`config.mk`:
```
export PLATFORM = ihp-sg13g2
export DESIGN_NAME = pc_sequencer_flat
export DESIGN_NICKNAME = d
export VERILOG_FILES = /design/src/rtl/pc_sequencer_if.sv /design/src/rtl/pc_sequencer.sv /design/src/flat_wrapper.sv
export SDC_FILE = /design/constraint.sdc
export NUM_CORES = 1
export LEC_CHECK = 0
export ABC_AREA = 1
export BUFFER_PORTS_ARGS = -buffer_cell sg13g2_buf_2
export CAP_MARGIN = 20
export CORE_ASPECT_RATIO = 0.9
export CORE_UTILIZATION = 50
export CTS_CLUSTER_DIAMETER = 80
export CTS_CLUSTER_SIZE = 7
export DETAILED_ROUTE_END_ITERATION = 8
export HOLD_SLACK_MARGIN = 0.1
export PLACE_DENSITY = 0.78
export SLEW_MARGIN = 5
export SYNTH_ARGS = -nofsm -noshare
export SYNTH_HDL_FRONTEND = slang
export SYNTH_SLANG_ARGS = --single-unit
```
`constraint.sdc`:
```
create_clock -name clk -period 3.88 [get_ports clk]
set_clock_uncertainty 0.2 [all_clocks]
set_input_delay 0.582 -clock clk [delete_from_list [all_inputs] [get_ports clk]]
set_output_delay 0.582 -clock clk [all_outputs]
set_load 0.005 [all_outputs]
```
`src/rtl/pc_sequencer_if.sv`:
```
// Bundle of fetch-port and decode-stage signals seen by the next-PC controller.
// The master side is the sequencer itself; the slave side is the surrounding pipeline.
interface pc_sequencer_if;
  logic        if_ready;
  logic        if_valid;
  logic [31:0] pc;
  logic        id_valid;
  logic [2:0]  id_op;
  logic [31:0] id_pc;
  logic [25:0] id_instr_index;
  logic [15:0] id_br_offset;
  logic        id_br_taken;
  logic [31:0] id_rs_data;
  logic        flush;
  logic [31:0] link_addr;
  logic        redirect;
  logic        addr_err;
  logic [31:0] bad_vaddr;

  modport master (
    input  if_ready, id_valid, id_op, id_pc, id_instr_index, id_br_offset,
           id_br_taken, id_rs_data, flush,
    output if_valid, pc, link_addr, redirect, addr_err, bad_vaddr
  );

  modport slave (
    output if_ready, id_valid, id_op, id_pc, id_instr_index, id_br_offset,
           id_br_taken, id_rs_data, flush,
    input  if_valid, pc, link_addr, redirect, addr_err, bad_vaddr
  );
endinterface

```
`src/rtl/pc_sequencer.sv`:
```
// Fetch-stage next-PC controller: owns the fetch PC, forms J/branch/JR targets,
// holds a taken target until its delay slot is accepted, and redirects on flush/address error.
module pc_sequencer #(
  parameter logic [31:0] RESET_PC = 32'hBFC0_0000,
  parameter logic [31:0] EXC_PC   = 32'hBFC0_0380
) (
  input  logic           clk,
  input  logic           rst,
  pc_sequencer_if.master bus
);

  typedef enum logic {RUN, PEND} state_e;

  state_e      state_q, state_d;
  logic [31:0] pc_q, pc_d;
  logic [31:0] pendPc_q, pendPc_d;
  logic        ifValid_q;
  logic        redirect_q, redirect_d;
  logic        addrErr_q, addrErr_d;
  logic [31:0] badVaddr_q, badVaddr_d;

  logic [31:0] pc4;
  logic [31:0] target;
  logic        req;
  logic        jrMisaligned;
  logic        accept;

  // Decode-side target formation; the target mux is only meaningful when req is set.
  always_comb begin
    pc4          = bus.id_pc + 32'd4;
    req          = 1'b0;
    jrMisaligned = 1'b0;
    target       = pc4;
    if (bus.id_valid) begin
      case (bus.id_op)
        3'd1, 3'd2: begin
          req    = 1'b1;
          target = {pc4[31:28], bus.id_instr_index, 2'b00};
        end
        3'd3: begin
          req          = 1'b1;
          target       = bus.id_rs_data;
          jrMisaligned = (bus.id_rs_data[1:0] != 2'b00);
        end
        3'd4: begin
          req    = bus.id_br_taken;
          target = pc4 + {{14{bus.id_br_offset[15]}}, bus.id_br_offset, 2'b00};
        end
        default: ;
      endcase
    end
  end

  assign accept = ifValid_q && bus.if_ready;

  // Next-state logic: flush outranks everything, and requests seen while a target is pending are dropped.
  always_comb begin
    state_d    = state_q;
    pc_d       = pc_q;
    pendPc_d   = pendPc_q;
    redirect_d = 1'b0;
    addrErr_d  = 1'b0;
    badVaddr_d = badVaddr_q;
    if (bus.flush) begin
      state_d    = RUN;
      pc_d       = EXC_PC;
      pendPc_d   = 32'd0;
      redirect_d = 1'b1;
    end else begin
      case (state_q)
        RUN: begin
          if (jrMisaligned) begin
            pc_d       = EXC_PC;
            redirect_d = 1'b1;
            addrErr_d  = 1'b1;
            badVaddr_d = bus.id_rs_data;
          end else if (req) begin
            if (accept) begin
              pc_d       = target;
              redirect_d = 1'b1;
            end else begin
              pendPc_d = target;
              state_d  = PEND;
            end
          end else if (accept) begin
            pc_d = pc_q + 32'd4;
          end
        end
        PEND: begin
          if (accept) begin
            pc_d       = pendPc_q;
            state_d    = RUN;
            redirect_d = 1'b1;
          end
        end
        default: state_d = RUN;
      endcase
    end
  end

  always_ff @(posedge clk) begin
    if (!rst) begin
      state_q    <= RUN;
      pc_q       <= RESET_PC;
      pendPc_q   <= 32'd0;
      ifValid_q  <= 1'b0;
      redirect_q <= 1'b0;
      addrErr_q  <= 1'b0;
      badVaddr_q <= 32'd0;
    end else begin
      state_q    <= state_d;
      pc_q       <= pc_d;
      pendPc_q   <= pendPc_d;
      ifValid_q  <= 1'b1;
      redirect_q <= redirect_d;
      addrErr_q  <= addrErr_d;
      badVaddr_q <= badVaddr_d;
    end
  end

  assign bus.if_valid  = ifValid_q;
  assign bus.pc        = pc_q;
  assign bus.redirect  = redirect_q;
  assign bus.addr_err  = addrErr_q;
  assign bus.bad_vaddr = badVaddr_q;
  assign bus.link_addr = bus.id_pc + 32'd8;

endmodule

```
`src/flat_wrapper.sv`:
```
// flat-port wrapper written by rule: the top's interface ports become plain ports
module pc_sequencer_flat 
#(
  parameter logic [31:0] RESET_PC = 32'hBFC0_0000,
  parameter logic [31:0] EXC_PC   = 32'hBFC0_0380
)
  (clk, rst, bus_if_ready, bus_id_valid, bus_id_op, bus_id_pc, bus_id_instr_index, bus_id_br_offset, bus_id_br_taken, bus_id_rs_data, bus_flush, bus_if_valid, bus_pc, bus_link_addr, bus_redirect, bus_addr_err, bus_bad_vaddr);
  pc_sequencer_if bus_i ();
  input  logic clk;
  input  logic rst;
  input wire logic [$bits(bus_i.if_ready)-1:0] bus_if_ready;
  input wire logic [$bits(bus_i.id_valid)-1:0] bus_id_valid;
  input wire logic [$bits(bus_i.id_op)-1:0] bus_id_op;
  input wire logic [$bits(bus_i.id_pc)-1:0] bus_id_pc;
  input wire logic [$bits(bus_i.id_instr_index)-1:0] bus_id_instr_index;
  input wire logic [$bits(bus_i.id_br_offset)-1:0] bus_id_br_offset;
  input wire logic [$bits(bus_i.id_br_taken)-1:0] bus_id_br_taken;
  input wire logic [$bits(bus_i.id_rs_data)-1:0] bus_id_rs_data;
  input wire logic [$bits(bus_i.flush)-1:0] bus_flush;
  output wire logic [$bits(bus_i.if_valid)-1:0] bus_if_valid;
  output wire logic [$bits(bus_i.pc)-1:0] bus_pc;
  output wire logic [$bits(bus_i.link_addr)-1:0] bus_link_addr;
  output wire logic [$bits(bus_i.redirect)-1:0] bus_redirect;
  output wire logic [$bits(bus_i.addr_err)-1:0] bus_addr_err;
  output wire logic [$bits(bus_i.bad_vaddr)-1:0] bus_bad_vaddr;
  assign bus_i.if_ready = bus_if_ready;
  assign bus_i.id_valid = bus_id_valid;
  assign bus_i.id_op = bus_id_op;
  assign bus_i.id_pc = bus_id_pc;
  assign bus_i.id_instr_index = bus_id_instr_index;
  assign bus_i.id_br_offset = bus_id_br_offset;
  assign bus_i.id_br_taken = bus_id_br_taken;
  assign bus_i.id_rs_data = bus_id_rs_data;
  assign bus_i.flush = bus_flush;
  assign bus_if_valid = bus_i.if_valid;
  assign bus_pc = bus_i.pc;
  assign bus_link_addr = bus_i.link_addr;
  assign bus_redirect = bus_i.redirect;
  assign bus_addr_err = bus_i.addr_err;
  assign bus_bad_vaddr = bus_i.bad_vaddr;
  pc_sequencer #(.RESET_PC(RESET_PC), .EXC_PC(EXC_PC)) u_core (.clk(clk), .rst(rst), .bus(bus_i));
endmodule
```
==> flow_summary.toml, run 1 <==
[outcome]
status = "finished with violations"
violations = "max-fanout violations"

[cells_and_area]
layout.cells.non_filler = 1544
layout_common_cells = "buf_2, inv_1, nand2_1"
post-route-util_pct = 65.6
fill_cells = 1515
multi_input_area_um2 = 7930
seq_area_um2 = 4900
syn2layout_area_growth_pct = 26.7
antenna_cells = 0
final_common_cell = "buf_2"
drive_gt1_share_pct = 18.7
finish.net_count = 1649
finish.instance_area_um2 = 18000

[die]
fp.dieW_um = 213
core-area_um2 = 27500
pin_count = 214
tap_cells = 0
row_count = 41
die-area_um2 = 41500
die_h_um = 195
start_util_pct = 51.7

[hold_path]
hp-class = "flop to flop"
holdPathStages = 2
hp-start = "u_core.bus.bad_vaddr[26]$_SDFFE_PN0P_"
worstHoldEndpoint = "u_core.bus.bad_vaddr[26]$_SDFFE_PN0P_"

[route]
detail_route.first_pass.iterations = 5
drtIter0Drc = 537
ant_nets = 0
top_layer = "Metal5"
wl_per_cell_um = 26.3
wl_metal2_um = 19100
num_vias = 9023
wl_metal4_um = 2490
drc_errors = 0
vias_per_cell = 5.84
routed_wl_um = 40600
wl_metal3_um = 18900

[sta]
period_minus_slack_ps = 3470
slew_violations = 0
worst_slew_pin_slew_ps = 390
drv_fanout = 1
slew_headroom_pct = 84.4
rsz0062_at_grt = "no"
fmax_ghz = 0.288
fin_ws_ps = 406
tns_ps = 0
hold_violations = 0
post-route-period-util_pct = 89.5
whs_ps = 104
setup_viol = 0

[setup_path]
path_max_fanout = 4
r2r_setup_slack_ps = 410
regToRegStartpoint = "u_core.bus.pc[2]$_SDFFE_PP0P_"
slowest_delay_ps = 250
crit_top_cell = "nor2_2"
r2r_end = "u_core.bus.pc[31]$_SDFFE_PP1P_"
reg2reg_depth = 38
critPathKind = "flop to flop"
cp-start-kind = "flop"
startpoint = "u_core.bus.pc[2]$_SDFFE_PP0P_"
endpoint_kind = "flop"
cp.required_ps = 3860
cp_slowest_cell = "dfrbpq_1"
arrival_ps = 3450

[job]
drv_cap = 0

[clocking]
cts_tree = "built"
cts_buffers = 17
h-tree-depth = 4
cts_max_path_buffers = 2
insertion_delay_ps = 300
clock_sinks = 100
clk_pin_slew_ps = 30
ctsRootBufferMaster = "buf_8"

[power]
power_mw = 2.82
power_density_nw_per_um2 = 156
leakage_nw = 676
ir_worst_vdd_mv = 5.27

[global_route]
grt_max_degree = 17
grt_pass1_wl_um = 61600
overflow = 0
grt_util_all_layers_pct = 12.8
antenna_found_initial = 0
grt_pass1_vias = 8863

[place]
post_dp_cell_area_um2 = 17000
dpl.hpwl_um = 34100
gp_congestion = 0.545
portBuffers = 213
dp_cells = 1499
pre_cts_slack_ps = 248

[yosys]
synth.distinct_cells = 33
syn_inst = 1175
synthesis.area_um2 = 14200
avgSynthCellArea_um2 = 12.1
yosysSeqAreaShare_pct = 34.4
ys_warn_count = 1
ys_seq_elements = 100
-- where the power goes --
group / switching (mW) / internal, mW / total (mW)
registers: 0.0141 / 1.42 / 1.43
clock network: 0.336 / 0.627 / 0.963
logic: 0.263 / 0.161 / 0.424
total: 0.613 / 2.21 / 2.82
-- synth_stat cells --
library cell / n / share of area [%]
inv_2: 8 / 0.41
nor4_1: 7 / 0.54
a22oi_1: 26 / 2.0
nand4_1: 11 / 0.84
nand2b_1: 29 / 1.8
or2_1: 1 / 0.064
buf_8: 1 / 0.17
nor2_1: 144 / 7.3
a21o_1: 5 / 0.45
a221oi_1: 41 / 4.2
nor2_2: 18 / 1.4
nand2_1: 163 / 8.3
nand2_2: 16 / 1.2
nand3_1: 44 / 2.8
inv_4: 1 / 0.076
nand3b_1: 10 / 0.89
xor2_1: 5 / 0.51
nor3_2: 3 / 0.34
a21oi_1: 107 / 6.8
nor2b_1: 23 / 1.5
and3_1: 1 / 0.089
nor3_1: 20 / 1.3
xnor2_1: 62 / 6.3
a21oi_2: 2 / 0.20
tiehi: 1 / 0.051
buf_2: 1 / 0.064
nand2b_2: 1 / 0.10
and2_1: 5 / 0.32
buf_1: 58 / 3.0
dfrbpq_1: 100 / 34
buf_4: 1 / 0.10
o21ai_1: 101 / 6.4
inv_1: 159 / 6.1
-- worst max-delay path by stage --
stage	end	slack (ps)
after floorplan	u_core.bus.pc[30]$_SDFFE_PP0P_	720
after global placement	u_core.bus.pc[26]$_SDFFE_PP1P_	410
after detailed placement	u_core.bus.pc[26]$_SDFFE_PP1P_	250
after CTS	u_core.bus.pc[31]$_SDFFE_PP1P_	450
after global routing	u_core.bus.pc[31]$_SDFFE_PP1P_	120
final	u_core.bus.pc[31]$_SDFFE_PP1P_	410
-- sequential cells by signal, summed over array words and instances, names as in the netlist --
name / count
u_core.bus.bad_vaddr: 32
u_core.bus.pc: 32
u_core.pendPc_q: 32
u_core.bus.addr_err: 1
u_core.bus.if_valid: 1
u_core.bus.redirect: 1
u_core.state_q: 1
-- area by class of cell --
| cell class | instances | area share [%] |
|---|---|---|
| Multi-Input combinational cell | 845 | 44.0 |
| Inverter | 168 | 5.18 |
| Tie cell | 100 | 4.02 |
| Timing Repair Buffer | 302 | 15.2 |
| Clock inverter | 12 | 0.362 |
| Sequential cell | 100 | 27.1 |
| Clock buffer | 17 | 4.15 |
-- repair_timing --
action                                 in CTS  in global routing
resized for setup                           0                  0
hold buffers                               16                  0
setup buffers                               0                  0
endpoints found under the hold margin      16                  0
-- kinds of logic after synthesis --
logic type | share of synthesized area (%)
simple gates | 28.8
xor+xnor | 6.83
flops | 34.4
compound gates | 20.1
buf+inv | 9.85
other cells | 0.0510
-- critical path, delay by kind of cell (launching register included) --
family / cells / cell delay (ps)
AND/OR/NAND/NOR: 30 / 2410
XOR/XNOR: 1 / 130
AO/OA/AOI/OAI: 1 / 80
flip-flops: 1 / 250
buffers and inverters: 6 / 270
-- metal layers --
metal,track usage (%),vias up
Metal1,-,4557
Metal2,30.1,4112
Metal3,21.5,344
Metal4,0.323,10
Metal5,0.0591,-
No activity file was read; power rests on OpenSTA's default activity.
==> run 2: changes to the inputs <==
--- a/config.mk
+++ b/config.mk
@@ -9,12 +9,13 @@
 export BUFFER_PORTS_ARGS = -buffer_cell sg13g2_buf_2
 export CAP_MARGIN = 20
 export CORE_ASPECT_RATIO = 0.9
-export CORE_UTILIZATION = 50
+export CORE_UTILIZATION = 56
 export CTS_CLUSTER_DIAMETER = 80
 export CTS_CLUSTER_SIZE = 7
 export DETAILED_ROUTE_END_ITERATION = 8
 export HOLD_SLACK_MARGIN = 0.1
-export PLACE_DENSITY = 0.78
+export PLACE_DENSITY = 0.86
+export REMOVE_ABC_BUFFERS = 1
 export SLEW_MARGIN = 5
 export SYNTH_ARGS = -nofsm -noshare
 export SYNTH_HDL_FRONTEND = slang
==> run 2 against run 1 <==
Net effect:
- the flow still finishes with violations (max-fanout violations)
- critical path depth shrank 10
- cell area shrank 0.21%
- total power shrank 0.63%
- clock-buffer cell count is the same
- hold slack lost 6.7 ps
- non-clock buffer count shrank 5
- combinational power shrank 1%
- clock power shrank 1%
- global-route usage grew 1.1 points
- die area shrank 8.9%
- final cell count shrank 0.32%
- largest power group unchanged
- highest routed layer unchanged
==> flow_summary.toml, run 2 (synthesis gave the netlist of run 1 again) <==
[outcome]
status = "finished with violations"
violations = "max-fanout violations"

[sta]
drv_fanout = 1
post-route-period-util_pct = 89.4
hold_violations = 0
rsz0062_at_grt = "no"
whs_ps = 97.2
setup_viol = 0
period_minus_slack_ps = 3470
fmax_ghz = 0.288
slew_headroom_pct = 81.5
slew_violations = 0
worst_slew_pin_slew_ps = 464

[route]
routed_wl_um = 39100
detail_route.first_pass.iterations = 5
ant_nets = 0
drc_errors = 0
num_vias = 8963
drtIter0Drc = 712
wl_per_cell_um = 25.4
vias_per_cell = 5.82

[setup_path]
arrival_ps = 3440
cp.required_ps = 3850
cp_slowest_cell = "nor3_2"
path_max_fanout = 6
critPathKind = "input pin to flop"
crit_family = "simple AND/OR/NAND/NOR gates"
critPathBufInv = 3
endpoint_kind = "flop"
slowest_delay_ps = 180
crit_top_cell = "nand2_1"
cp-start-kind = "input pin"

[place]
dpl.hpwl_um = 32700
dp_cells = 1493
portBuffers = 213
gp_congestion = 0.595

[die]
fp.dieW_um = 203
die_h_um = 186
tap_cells = 0
row_count = 39
die-area_um2 = 37800
core-area_um2 = 24700
pin_count = 214
start_util_pct = 57.7

[hold_path]
hp-class = "flop to flop"

[power]
power_mw = 2.80
power_density_nw_per_um2 = 156
ir_worst_vdd_mv = 4.93
leakage_nw = 509

[job]
drv_cap = 0

[cells_and_area]
post-route-util_pct = 72.9
final_common_cell = "buf_2"
layout.cells.non_filler = 1539
syn2layout_area_growth_pct = 26.4
finish.net_count = 1644
antenna_cells = 0
layout_common_cells = "buf_2, inv_1, nand2_1"
drive_gt1_share_pct = 18.3

[global_route]
grt_max_degree = 17
overflow = 0
antenna_found_initial = 0
grt_pass1_wl_um = 60200
grt_util_all_layers_pct = 13.9
grt_pass1_vias = 8849

[clocking]
cts_buffers = 17
h-tree-depth = 4
clock_sinks = 100
cts_max_path_buffers = 2
ctsRootBufferMaster = "buf_8"
clk_pin_slew_ps = 30
insertion_delay_ps = 310
post-cts-setup-buffers = 0
cts_tree = "built"
run 2: cell types whose count changed in the layout (fill, tap and decap cells not counted), sizes merged:
cell,previous run,this run
buf,303,297
dlygate4sd3,16,17
run 2: worst paths after layout:
path	start	end	slack (ps)	cells after the start
setup / recovery	bus_id_pc[3]	u_core.bus.pc[29]$_SDFFE_PP1P_	410	28
hold / removal	u_core.bus.bad_vaddr[10]$_SDFFE_PN0P_	u_core.bus.bad_vaddr[10]$_SDFFE_PN0P_	100	2
setup reg to reg	u_core.bus.pc[2]$_SDFFE_PP0P_	u_core.bus.pc[31]$_SDFFE_PP1P_	430	38
hold reg to reg	u_core.bus.bad_vaddr[10]$_SDFFE_PN0P_	u_core.bus.bad_vaddr[10]$_SDFFE_PN0P_	100	2
run 2: final cells by class:
type                            instances  area (µm²)
Timing Repair Buffer                  297        2700
Clock inverter                         12        65.3
Sequential cell                       100        4900
Fill cell                            1269        6690
Multi-Input combinational cell        845        7930
Inverter                              168         934
Tie cell                              100         726
Clock buffer                           17         749
run 2: where the power goes:
group | internal [mW] | total (mW) | switching, mW
Clock | 0.627 | 0.952 | 0.324
Combinational | 0.159 | 0.418 | 0.258
Sequential | 1.42 | 1.43 | 0.0139
run 2: per-stage QoR:
step / setup WS (ps) / TNS (ps) / cell area [µm²]
floorplan: -349 / -4650 / 14500
global placement: 366 / 0 / 16900
CTS: 436 / 0 / 18000
finish: 413 / 0 / 18000
global route: 49.3 / 0 / 18000
detailed placement: 192 / 0 / 16900
run 2: worst min-delay path: stages (launching register included):
cell and delay, ps:
dfrbpq_1 180, inv_1 40, a21oi_1 50
run 2: metal layers:
layer | track usage, % | wire length (µm) | share of wire, % | vias to the layer above
Metal5 | 0 | 104 | 0.27 | -
Metal4 | 0.170 | 2380 | 6.1 | 16
Metal3 | 21.5 | 17100 | 44 | 387
Metal2 | 36.0 | 19500 | 50 | 4002
Metal1 | - | - | - | 4558
run 2: repair_timing:
action | in CTS | in global routing
gates resized for setup | 0 | 0
setup endpoints to repair | 0 | 0
hold buffers | 17 | 0
hold endpoints to repair | 17 | 0
